### src/rtl/word_collector_pkg.sv
// Shared constants and FSM encoding for the word collector and its letter buffer.
package word_collector_pkg;

  localparam int unsigned MAX_LEN    = 6;
  localparam int unsigned CODE_W     = 5;
  localparam int unsigned LETTER_MAX = 25;
  localparam int unsigned CNT_W      = 3;

  typedef enum logic [1:0] {
    ST_EMPTY  = 2'd0,
    ST_ENTRY  = 2'd1,
    ST_COMMIT = 2'd2,
    ST_CLEAR  = 2'd3
  } state_t;

endpackage

### src/rtl/word_collector_letter_buffer.sv
// Letter storage: write one slot, clear one slot, or clear every slot.
module letter_buffer
  import word_collector_pkg::*;
#(
  parameter int unsigned LEN  = MAX_LEN,
  parameter int unsigned CW   = CODE_W,
  parameter int unsigned IDXW = $clog2(LEN)
) (
  input  logic             clk,
  input  logic             rst,
  input  logic             wr_en,
  input  logic [IDXW-1:0]  wr_idx,
  input  logic [CW-1:0]    wr_code,
  input  logic             clr_en,
  input  logic [IDXW-1:0]  clr_idx,
  input  logic             clr_all,
  output logic [LEN*CW-1:0] word
);

  always_ff @(posedge clk or posedge rst) begin
    if (rst) begin
      word <= '0;
    end else if (clr_all) begin
      word <= '0;
    end else begin
      for (int unsigned i = 0; i < LEN; i++) begin
        if (wr_en && wr_idx == IDXW'(i)) begin
          word[i*CW +: CW] <= wr_code;
        end else if (clr_en && clr_idx == IDXW'(i)) begin
          word[i*CW +: CW] <= '0;
        end
      end
    end
  end

endmodule

### src/rtl/word_collector.sv
// Collects keyed letters into a word and emits a one-cycle commit pulse for the chip decoder.
module word_collector
  import word_collector_pkg::*;
#(
  parameter int unsigned MAX_LEN = word_collector_pkg::MAX_LEN,
  parameter int unsigned CODE_W  = word_collector_pkg::CODE_W
) (
  input  logic                      clk,
  input  logic                      rst,
  input  logic                      key_valid,
  input  logic [CODE_W-1:0]         key_code,
  input  logic                      key_back,
  input  logic                      key_enter,
  output logic [2:0]                cnt,
  output logic                      en,
  output logic [MAX_LEN*CODE_W-1:0] word,
  output logic                      full,
  output logic                      reject
);

  localparam int unsigned IDX_W = $clog2(MAX_LEN);

  state_t             state, state_next;
  logic [CNT_W-1:0]   cnt_next;
  logic               reject_next;
  logic               wr_en, clr_en, clr_all;
  logic [IDX_W-1:0]   wr_idx, clr_idx;
  logic               any_key;

  assign any_key = key_valid | key_back | key_enter;

  // State, count and pulse registers; en is high exactly while in COMMIT.
  always_ff @(posedge clk or posedge rst) begin
    if (rst) begin
      state  <= ST_EMPTY;
      cnt    <= '0;
      en     <= 1'b0;
      full   <= 1'b0;
      reject <= 1'b0;
    end else begin
      state  <= state_next;
      cnt    <= cnt_next;
      en     <= (state_next == ST_COMMIT);
      full   <= (cnt_next == CNT_W'(MAX_LEN));
      reject <= reject_next;
    end
  end

  // Next-state and buffer control; enter beats back beats letter.
  always_comb begin
    state_next  = state;
    cnt_next    = cnt;
    reject_next = 1'b0;
    wr_en       = 1'b0;
    wr_idx      = IDX_W'(cnt);
    clr_en      = 1'b0;
    clr_idx     = IDX_W'(cnt - CNT_W'(1));
    clr_all     = 1'b0;
    case (state)
      ST_EMPTY, ST_ENTRY: begin
        if (key_enter) begin
          if (state == ST_ENTRY) state_next = ST_COMMIT;
          else                   reject_next = 1'b1;
        end else if (key_back) begin
          if (state == ST_ENTRY) begin
            clr_en   = 1'b1;
            cnt_next = cnt - CNT_W'(1);
            if (cnt == CNT_W'(1)) state_next = ST_EMPTY;
          end else begin
            reject_next = 1'b1;
          end
        end else if (key_valid) begin
          if (key_code > CODE_W'(LETTER_MAX) || cnt == CNT_W'(MAX_LEN)) begin
            reject_next = 1'b1;
          end else begin
            wr_en      = 1'b1;
            cnt_next   = cnt + CNT_W'(1);
            state_next = ST_ENTRY;
          end
        end
      end
      ST_COMMIT: begin
        state_next  = ST_CLEAR;
        reject_next = any_key;
      end
      ST_CLEAR: begin
        state_next  = ST_EMPTY;
        cnt_next    = '0;
        clr_all     = 1'b1;
        reject_next = any_key;
      end
      default: state_next = ST_EMPTY;
    endcase
  end

  letter_buffer #(
    .LEN  (MAX_LEN),
    .CW   (CODE_W),
    .IDXW (IDX_W)
  ) u_buf (
    .clk     (clk),
    .rst     (rst),
    .wr_en   (wr_en),
    .wr_idx  (wr_idx),
    .wr_code (key_code),
    .clr_en  (clr_en),
    .clr_idx (clr_idx),
    .clr_all (clr_all),
    .word    (word)
  );

endmodule

### config.mk
export PLATFORM = asap7
export DESIGN_NAME = word_collector
export DESIGN_NICKNAME = d
export VERILOG_FILES = /design/src/rtl/word_collector_pkg.sv /design/src/rtl/word_collector_letter_buffer.sv /design/src/rtl/word_collector.sv
export SDC_FILE = /design/constraint.sdc
export NUM_CORES = 1
export LEC_CHECK = 0
export BUFFER_PORTS_ARGS = -buffer_cell BUFx4_ASAP7_75t_R
export CAP_MARGIN = 30
export CORE_ASPECT_RATIO = 0.5
export CORE_MARGIN = 2
export CORE_UTILIZATION = 55
export CORNER = BC
export DETAILED_ROUTE_END_ITERATION = 6
export HOLD_SLACK_MARGIN = 12.0
export PLACE_DENSITY = 0.79
export SETUP_SLACK_MARGIN = 5.0
export SLEW_MARGIN = 20
export SYNTH_ARGS = -nofsm -noshare
export SYNTH_HDL_FRONTEND = slang
export SYNTH_SLANG_ARGS = --single-unit
export TNS_END_PERCENT = 50
### constraint.sdc
# times in ps, capacitances in fF
create_clock -name clk -period 580 [get_ports clk]
set_clock_uncertainty 20 [all_clocks]
set_input_delay 116 -clock clk [delete_from_list [all_inputs] [get_ports clk]]
set_output_delay 116 -clock clk [all_outputs]
set_load 2 [all_outputs]
==> qor.txt, run 1 <==
================================================================================
Result of the run                                                      completed
Fraction of final layout cells with drive strength greater than 1          27.6%
Inserted Diodes                                                                0
Accumulated negative setup slack                                            0 ps
Detail-routed net length per standard cell                               2.03 um
Global route total overflow                                                    0
Most area-hungry cell type in the Yosys netlist                      DFFASRHQNx1
Routed length on M3                                                       306 um
Class of the most critical setup path                                 reg -> out
Max-slew headroom at the worst pin                                         72.8%
Post-route standard cell area excluding fillers                       37.1 sq um
Leak Pwr                                                               0.0176 uW
Clk Tree Root Cell                                                         BUFx2
Worst min path class                                                  reg -> reg
Clock latency on the worst-skew pair                                       38 ps
Total number of H-tree levels                                                  2
Buffer levels on the longest clock path                                        2
Post CTS Setup Buffer Count                                                    0
Final critical-path required period                                       312 ps
Uppermost layer routed                                                        M5
WL M4                                                                      83 um
Number of detailed-routing iterations run before antenna repair                3
Sink count of the clock tree                                                  38
Mean instance size in the synthesized netlist                        0.143 sq um
Clock-pin transition on the worst setup and hold timing paths              23 ps
Final weighted congestion in routability-driven placement                  0.575
Vias after detailed routing                                                 2191
Synthesis-to-finish area growth                                            25.6%
Number of top-level pins                                                      46
Number of nets in the layout                                                 296
Final ANT Viol Nets                                                            0
Synth warnings                                                                 1
Floorplan Core Area                                                   49.9 sq um
Pwr dens                                                            11800 nW/um^2
Maximum clock frequency                                                 3.20 GHz
# DRC                                                                          0
Count of endpoints failing hold in the final timing report                     0
Detailed placer's ending HPWL                                             535 um
Core Rows                                                                     18
Number of standard cells after synthesis                                     206
Share of the synthesized area in the top cell type                         48.8%
Hold Buf Count CTS                                                             0
RSZ-0062 raised after global routing                                          no
Post-route fraction of the period consumed by the critical path            53.8%
Register area share after synthesis                                        48.8%
Starting density of the core                                               59.2%
First-pass GRT wire length                                               1090 um
X dimension of the die                                                   14.4 um
Smallest hold slack                                                      18.7 ps
Maximum number of pins on one net before global-route repair                  19
Cell area after placement                                             36.3 sq um
Count of port buffers added during placement                                  45
Most frequent cells in the layout                                   50 x INVx1, 45 x BUFx4, 38 x DFFASRHQNx1, 38 x TIEHIx1, 14 x OAI22x1
Critical path required time                                               444 ps
Final Util                                                                 74.4%
Number of cells upsized or downsized after cts                                 0
Reported max-cap violation count                                               0
Clock tree from TritonCTS                                                   done
TritonCTS Buffers                                                              5
Biggest fanout along the worst timing path                                    11
Total detailed-routing wirelength                                         655 um
Number of library cell types mapped by synthesis                              30
Via count of the first global-routing pass                                  2012
M2 routed wirelength after detailed routing                               238 um
Total routing usage reported by global routing                             6.30%
Worst IR drop on VDD                                                     4440 uV
Dominant cells by area after synthesis                              DFFASRHQNx1 49%, INVx1 7.4%, OAI22x1 6.9%, AND3x1 3.8%, AO32x1 3.2%
Category of the worst setup path launch point                               flop
Final setup fails                                                              0
Crit end category                                                     output pin
Via density                                                                 6.80
Area of the mapped netlist                                            29.5 sq um
Initial drt markers                                                           57
Die Area                                                               132 sq um
Transition at the pin with the smallest max-transition slack             87.2 ps
Most common library cell in the layout ignoring fill and taps              INVx1
Vert. Die Dim                                                            9.18 um
Final-report max-slew violation count                                          0
Arrival time of the worst setup path                                      176 ps
Number of flip-flops and latches in the synthesized netlist                   38
Fillcell total                                                               268
================================================================================
-- metal layers --
layer | track usage, % | up-vias
M7 | 0 | -
M6 | 0 | 0
M5 | 2.05 | 0
M4 | 2.19 | 35
M3 | 11.5 | 169
M2 | 15.0 | 1177
M1 | - | 810
-- cell usage after synthesis (all sizes together) --
master / count
OA31: 2
OR4: 4
AO22: 2
AO222: 1
AO21: 4
AND2: 3
OAI22: 14
BUF: 11
OAI21: 4
NAND2: 9
AND3: 13
AOI21: 1
AO221: 2
TIEHI: 1
OR2: 10
AND4: 4
INV: 50
AOI211: 2
OR3: 8
OA211: 3
AO32: 8
NAND3: 2
OA21: 4
NOR2: 4
DFFASRHQN: 38
NOR3: 2
-- registers in the layout, summed over array words and instances (netlist names) --
signal      cells
cnt             3
state           2
reject          1
u_buf.word     30
full            1
en              1
-- metrics by stage --
stage	instances	setup WS, ps	power [uW]
final	322	268	436
after global placement	313	260	370
after floorplan	243	286	304
after global routing	322	260	453
after CTS	322	269	439
after detailed placement	315	257	375
-- final timing paths --
kind / startpoint / end / slack (ps) / depth (start not counted)
setup reg to reg: state[1]$_DFF_PP0_ / u_buf.word[10]$_DFFE_PP0P_ / 326 / 5
hold / removal: u_buf.word[24]$_DFFE_PP0P_ / u_buf.word[24]$_DFFE_PP0P_ / 19 / 1
hold reg to reg: u_buf.word[24]$_DFFE_PP0P_ / u_buf.word[24]$_DFFE_PP0P_ / 19 / 1
setup / recovery: cnt[1]$_DFF_PP0_ / cnt[1] / 268 / 2
max in group asynchronous: rst / state[0]$_DFF_PP0_ / 402 / 4
min in group asynchronous: rst / u_buf.word[3]$_DFFE_PP0P_ / 67 / 2
-- worst max-delay path: stages, from the launching register on --
cell and delay [ps]:
DFFASRHQNx1 73, INVx1 35, BUFx4 28
-- power breakdown --
| group | switching (uW) | internal, uW |
|---|---|---|
| Combinational | 103 | 107 |
| Clock | 31.1 | 34.8 |
| Sequential | 37.1 | 124 |
-- cell families after synthesis --
kind of cell    Yosys count  synth area share, %
compound gates           47                 20.9
buf+inv                  61                 10.7
flops                    38                 48.8
other cells               1                0.148
simple gates             59                 19.5
-- cell type report --
cell class | instances | area [sq um] | area share (%)
tie cells | 38 | 1.66 | 4.48
well taps | 36 | 1.05 | 2.83
inverters | 50 | 2.19 | 5.89
flip-flops and latches | 38 | 14.4 | 38.8
repair buffers | 47 | 5.03 | 13.6
multi-input cells | 106 | 11.9 | 32.2
clock buffers | 7 | 0.831 | 2.24
Power figures use the tool's default switching activity.
==> run 2, diff against run 1 <==
==> constraint.sdc (replaced) <==
# times in ps, capacitances in fF
create_clock -name clk -period 300 [get_ports clk]
set_clock_uncertainty 20 [all_clocks]
set_input_delay 60 -clock clk [delete_from_list [all_inputs] [get_ports clk]]
set_output_delay 60 -clock clk [all_outputs]
set_load 2 [all_outputs]
==> run 2 against run 1 <==
Compared with the run above:
- clock power up 94%
- setup slack worse by 230 ps
- die area unchanged
- clock-buffer cell count unchanged
- largest cell class unchanged
==> qor.txt, run 2 (synthesis results as in run 1) <==
================================================================================
Global routing usage on M2                                                 14.6%
Result of the run                                                      completed
# DRC                                                                          0
Via density                                                                 6.76
M2 routed wirelength after detailed routing                               251 um
Global-route M3 utilization                                                10.5%
Leak Pwr                                                               0.0173 uW
Maximum clock frequency                                                 3.88 GHz
Accumulated negative setup slack                                            0 ps
Detailed placer's ending HPWL                                             509 um
Worst setup slack after placement                                        32.2 ps
Clock latency on the worst-skew pair                                       39 ps
Count of port buffers added during placement                                  45
TritonCTS Buffers                                                              5
Busiest grt layer                                                             M2
Final weighted congestion in routability-driven placement                  0.583
Crit end category                                                     output pin
Critical path required time                                               220 ps
First-pass GRT wire length                                               1020 um
Initial drt markers                                                           39
Crit path setup slack, layout                                            42.2 ps
Core Rows                                                                     18
Worst IR drop on VDD                                                     8880 uV
Die Area                                                               132 sq um
M4 routing resource usage after global routing                             1.95%
Synthesis-to-finish area growth                                            24.8%
Number of flip-flops under the largest register name                          30
Number of nets in the layout                                                 296
Via count of the first global-routing pass                                  1875
Clk Tree Root Cell                                                         BUFx2
Category of the worst setup path launch point                               flop
Post CTS Setup Buffer Count                                                    0
Number of cells upsized or downsized after cts                                 0
X dimension of the die                                                   14.4 um
Class of the most critical setup path                                 reg -> out
Total routing usage reported by global routing                             5.90%
Inserted Diodes                                                                0
Total detailed-routing wirelength                                         642 um
Hold Buf Count CTS                                                             0
Detail-routed net length per standard cell                               1.99 um
Vias after detailed routing                                                 2183
Global route total overflow                                                    0
Clock-pin transition on the worst setup and hold timing paths              27 ps
RSZ-0062 raised after global routing                                          no
Final-report max-slew violation count                                          0
Pwr dens                                                            22900 nW/um^2
Placed Instances                                                             315
Final ANT Viol Nets                                                            0
Number of detailed-routing iterations run before antenna repair                4
Number of top-level pins                                                      46
Sink count of the clock tree                                                  38
Most frequent cells in the layout                                   50 x INVx1, 45 x BUFx4, 38 x DFFASRHQNx1, 38 x TIEHIx1, 14 x OAI22x1
Arrival time of the worst setup path                                      178 ps
Transition at the pin with the smallest max-transition slack             89.1 ps
Floorplan Core Area                                                   49.9 sq um
Max-slew headroom at the worst pin                                         72.2%
Finished Layout Cells                                                        323
WL M4                                                                      77 um
Fraction of final layout cells with drive strength greater than 1          27.9%
Count of endpoints failing hold in the final timing report                     0
Final setup fails                                                              0
Largest regs                                                        u_buf.word (30), cnt (3), state (2)
Vert. Die Dim                                                            9.18 um
Fillcell total                                                               277
Total number of H-tree levels                                                  2
Worst min path class                                                  reg -> reg
Post-route fraction of the period consumed by the critical path            85.9%
Maximum number of pins on one net before global-route repair                  39
Reported max-cap violation count                                               0
Biggest fanout along the worst timing path                                    11
Top reg by flops                                                      u_buf.word
Clock tree from TritonCTS                                                   done
Routed length on M3                                                       290 um
Final critical-path required period                                       258 ps
Starting density of the core                                               59.2%
Most common library cell in the layout ignoring fill and taps              INVx1
Buffer levels on the longest clock path                                        2
================================================================================
run 2: cell count changes in the layout (fill, tap and decap cells not counted):
cell and change:
BUFx10 -1, INVx4 +1, BUFx3 +2, BUFx8 +1, BUFx12 -2
run 2: critical path, stage by stage (launching register included):
cell	delay, ps
DFFASRHQNx1	74
INVx1	34
BUFx4	28
run 2: report_power, final:
part           switching [uW]  internal, uW
combinational             202           206
clock                    65.5          62.2
sequential               67.3           241
run 2: per-layer routing:
| layer | vias to the layer above | part of all wire [%] |
|---|---|---|
| M1 | 810 | - |
| M2 | 1173 | 39 |
| M3 | 167 | 45 |
| M4 | 33 | 12 |
| M5 | 0 | 3.4 |
| M6 | 0 | 0 |
| M7 | - | 0 |
run 2: cell type report:
cell class / instances / area [sq um] / share of cell area (%)
sequential: 38 / 14.4 / 39.1
multi-input combinational: 106 / 11.9 / 32.4
timing repair buffer: 47 / 4.77 / 12.9
inverter: 50 / 2.19 / 5.93
tie: 38 / 1.66 / 4.51
tap: 36 / 1.05 / 2.85
clock buffer: 7 / 0.773 / 2.10
clock inverter: 1 / 0.0875 / 0.237
run 2: path summary, 6_finish.rpt:
path                                                   end                  startpoint  slack (ps)  cells after the start
max in group asynchronous                 reject$_DFF_PP0_                         rst         207                      3
worst max register to register  u_buf.word[13]$_DFFE_PP0P_          state[1]$_DFF_PP0_          66                      5
worst min-delay path            u_buf.word[29]$_DFFE_PP0P_  u_buf.word[29]$_DFFE_PP0P_          18                      1
worst min register to register  u_buf.word[29]$_DFFE_PP0P_  u_buf.word[29]$_DFFE_PP0P_          18                      1
min in group asynchronous        u_buf.word[1]$_DFFE_PP0P_                         rst          28                      3
worst max-delay path                                cnt[1]            cnt[1]$_DFF_PP0_          42                      2
run 2: through the flow:
stage                     total power [uW]  hold slack, ps  instance area (sq um)  util, %
after floorplan                        587            16.9                   31.2        -
after global placement                 719            18.2                   36.0     72.2
after detailed placement               723            18.2                   36.0     72.2
after CTS                              847            18.6                   36.9     73.9
after global routing                   874            17.7                   36.9     73.9
final                                  844            18.3                   36.9     73.9
==> run 3, diff against run 2 <==
--- a/config.mk
+++ b/config.mk
@@ -13,10 +13,11 @@
 export CORNER = BC
 export DETAILED_ROUTE_END_ITERATION = 6
 export HOLD_SLACK_MARGIN = 12.0
-export PLACE_DENSITY = 0.79
+export PLACE_DENSITY = 0.78
 export SETUP_SLACK_MARGIN = 5.0
-export SLEW_MARGIN = 20
 export SYNTH_ARGS = -nofsm -noshare
 export SYNTH_HDL_FRONTEND = slang
+export SYNTH_HIERARCHICAL = 1
+export SYNTH_MINIMUM_KEEP_SIZE = 0
 export SYNTH_SLANG_ARGS = --single-unit
 export TNS_END_PERCENT = 50
==> run 3 against run 2 <==
Compared with the run above:
- critical endpoint is now u_buf/word[7]$_DFFE_PP0P_
- highest routed layer unchanged
- core utilization decreased by 3.5 points
- total power is 2.8% higher
- cell count rose by 6.5%
- cell area grew 4.3%
- via count increased by 11%
- setup slack got worse by 5.6 ps
- synthesized cell count grew 11%
- sequential power fell by 6%
==> qor.txt, run 3 <==
=================================================================================================================
Sink count of the clock tree                                                                                   38
CP cell instances                                                                                    INVx4 > AND3x1 > OR3x1 > INVx1 > AND4x1 > NOR2x1 > AO32x1
Arithmetic-cell share of the synthesized area counting full adders, half adders and majority gates             0%
Routed length on M3                                                                                        321 um
Number of flip-flops under the largest register name                                                           30
Class of the most critical setup path                                                                  reg -> reg
Die Area                                                                                                138 sq um
Floorplan Core Area                                                                                    54.6 sq um
Clock tree from TritonCTS                                                                                    done
Worst IR drop on VDD                                                                                      8730 uV
Xor/xnor share of the synthesized area                                                                      1.01%
Biggest fanout along the worst timing path                                                                     10
Leak Pwr                                                                                                0.0192 uW
Pwr dens                                                                                             22600 nW/um^2
# DRC                                                                                                           0
Number of cells upsized or downsized after cts                                                                  0
Arrival time of the worst setup path                                                                       281 ps
Source of the worst register-to-register timing path                                                 cnt[1]$_DFF_PP0_
Crit end category                                                                                            flop
Minimum setup slack among reg-to-reg paths                                                                  37 ps
Final ANT Viol Nets                                                                                             0
Share of the synthesized area in the top cell type                                                          45.5%
Via count of the first global-routing pass                                                                   2197
Synthesized-area fraction occupied by ao, oa, aoi and oai cells                                             18.6%
Vias after detailed routing                                                                                  2413
Smallest hold slack                                                                                       12.6 ps
Top reg by flops                                                                                       u_buf/word
Post CTS Setup Buffer Count                                                                                     0
Most frequent cells in the layout                                                                    50 x BUFx4, 46 x INVx1, 38 x DFFASRHQNx1, 38 x TIEHIx1, 32 x AO32x1
Worst min path class                                                                                  in -> async
Mean instance size in the synthesized netlist                                                         0.139 sq um
Transition at the pin with the smallest max-transition slack                                               190 ps
Clk Tree Root Cell                                                                                          BUFx4
Core Rows                                                                                                      19
Count of endpoints failing hold in the final timing report                                                      0
Total routing usage reported by global routing                                                              5.95%
Final setup fails                                                                                               0
Starting density of the core                                                                                58.0%
Dominant cells by area after synthesis                                                               DFFASRHQNx1 45%, AO32x1 12%, NOR2x1 7.2%, INVx1 6.4%, BUFx6f 3.2%
Most area-hungry cell type in the Yosys netlist                                                       DFFASRHQNx1
Buffer levels on the longest clock path                                                                         2
Initial drt markers                                                                                            76
Number of top-level pins                                                                                       46
Inserted Diodes                                                                                                 0
Number of library cell types mapped by synthesis                                                               33
Area of the mapped netlist                                                                             31.7 sq um
Cell with the most instances after synthesis                                                                INVx1
CP max stage cell                                                                                     DFFASRHQNx1
Total detailed-routing wirelength                                                                          659 um
Hold Buf Count CTS                                                                                              0
RSZ-0062 raised after global routing                                                                           no
Reported max-cap violation count                                                                                0
Clock-pin transition on the worst setup and hold timing paths                                               17 ps
Dominant combinational cell family by area after synthesis                                           simple AND/OR/NAND/NOR gates
Final weighted congestion in routability-driven placement                                                   0.559
Final critical-path required period                                                                        263 ps
Global route total overflow                                                                                     0
Top FF cell, synth                                                                                    DFFASRHQNx1
Fillcell total                                                                                                309
Detail-routed net length per standard cell                                                                1.92 um
Clock latency on the worst-skew pair                                                                        41 ps
Finished Layout Cells                                                                                         344
Total number of H-tree levels                                                                                   2
Number of standard cells after synthesis                                                                      228
Result of the run                                                                                       completed
Register area share after synthesis                                                                         45.5%
Post-route fraction of the period consumed by the critical path                                             87.8%
Largest regs                                                                                         u_buf/word (30), cnt (3), state (2)
Number of detailed-routing iterations run before antenna repair                                                 4
Synthesis-to-finish area growth                                                                             21.5%
Number of buffers and inverters on the critical path                                                            2
TritonCTS Buffers                                                                                               5
Most common library cell in the layout ignoring fill and taps                                               BUFx4
Most common library cells after synthesis                                                            46 x INVx1, 38 x DFFASRHQNx1, 32 x AO32x1
Placed Instances                                                                                              336
Synth warnings                                                                                                 33
M2 routed wirelength after detailed routing                                                                236 um
Accumulated negative setup slack                                                                             0 ps
Critical path required time                                                                                318 ps
Family with the most delay on the worst path                                                         simple AND/OR/NAND/NOR gates
WL M4                                                                                                       74 um
Final-report max-slew violation count                                                                           0
Detailed placer's ending HPWL                                                                              512 um
Maximum clock frequency                                                                                  3.80 GHz
First-pass GRT wire length                                                                                1080 um
X dimension of the die                                                                                    14.7 um
Category of the worst setup path launch point                                                                flop
Via density                                                                                                  7.01
Maximum number of pins on one net before global-route repair                                                   31
Simple-gate share of the synthesized area                                                                   20.9%
Logic depth of the worst register-to-register path                                                              7
Number of flip-flops and latches in the synthesized netlist                                                    38
Share of async-settable or async-resettable flops after synthesis                                            100%
Count of port buffers added during placement                                                                   45
Largest stage delay, worst path                                                                             69 ps
Vert. Die Dim                                                                                             9.37 um
Number of nets in the layout                                                                                  315
Capture point of the worst reg-to-reg path                                                           u_buf/word[7]$_DFFE_PP0P_
Max-slew headroom at the worst pin                                                                          40.6%
Fraction of final layout cells with drive strength greater than 1                                           28.8%
=================================================================================================================
## run 3: area by class of cell
cell class	instances	area, sq um	area share (%)
inverter	53	2.54	6.60
tie	38	1.66	4.32
timing repair buffer	48	4.86	12.6
clock inverter	1	0.0729	0.190
clock buffer	7	0.977	2.54
sequential	38	14.4	37.5
multi-input combinational	121	12.8	33.4
tap	38	1.11	2.88
## run 3: metrics by stage
step                setup WS, ps  util [%]  area (sq um)  power (uW)
floorplan                   52.8         -          33.2         614
global placement            14.7      68.6          37.4         715
detailed placement          8.32      68.6          37.4         722
CTS                         38.9      70.5          38.5         871
global route                27.8      70.5          38.5         900
finish                      36.6      70.5          38.5         868
## run 3: worst max-delay path by stage
stage                           startpoint                    endpoint  slack, ps  depth (start not counted)
after floorplan                key_code[4]  u_buf/word[25]$_DFFE_PP0P_         53                          8
after global placement         key_code[4]   u_buf/word[5]$_DFFE_PP0P_         15                          8
after detailed placement       key_code[4]   u_buf/word[7]$_DFFE_PP0P_          8                          8
after CTS                 cnt[1]$_DFF_PP0_   u_buf/word[7]$_DFFE_PP0P_         39                          7
after global routing      cnt[1]$_DFF_PP0_   u_buf/word[7]$_DFFE_PP0P_         28                          7
final                     cnt[1]$_DFF_PP0_   u_buf/word[7]$_DFFE_PP0P_         37                          7
## run 3: layer usage
metal / vias up / share of wire [%] / track usage, %
M1: 896 / - / -
M2: 1303 / 36 / 13.8
M3: 180 / 49 / 11.5
M4: 34 / 11 / 1.71
M5: 0 / 3.9 / 1.97
M6: 0 / 0 / 0
M7: - / 0 / 0
## run 3: power by group
| part | leakage (uW) | internal, uW | switching, uW |
|---|---|---|---|
| logic | 0.0143 | 210 | 217 |
| registers | 0.00393 | 228 | 60.8 |
| clock network | 0.000886 | 86.4 | 65.4 |
## run 3: cells by family after synthesis
kind of cell | after synthesis
and+or+nand+nor | 69
buffers and inverters | 67
AOI/OAI and AO/OA | 50
DFF | 38
xor gates and xnor gates | 2
other | 2
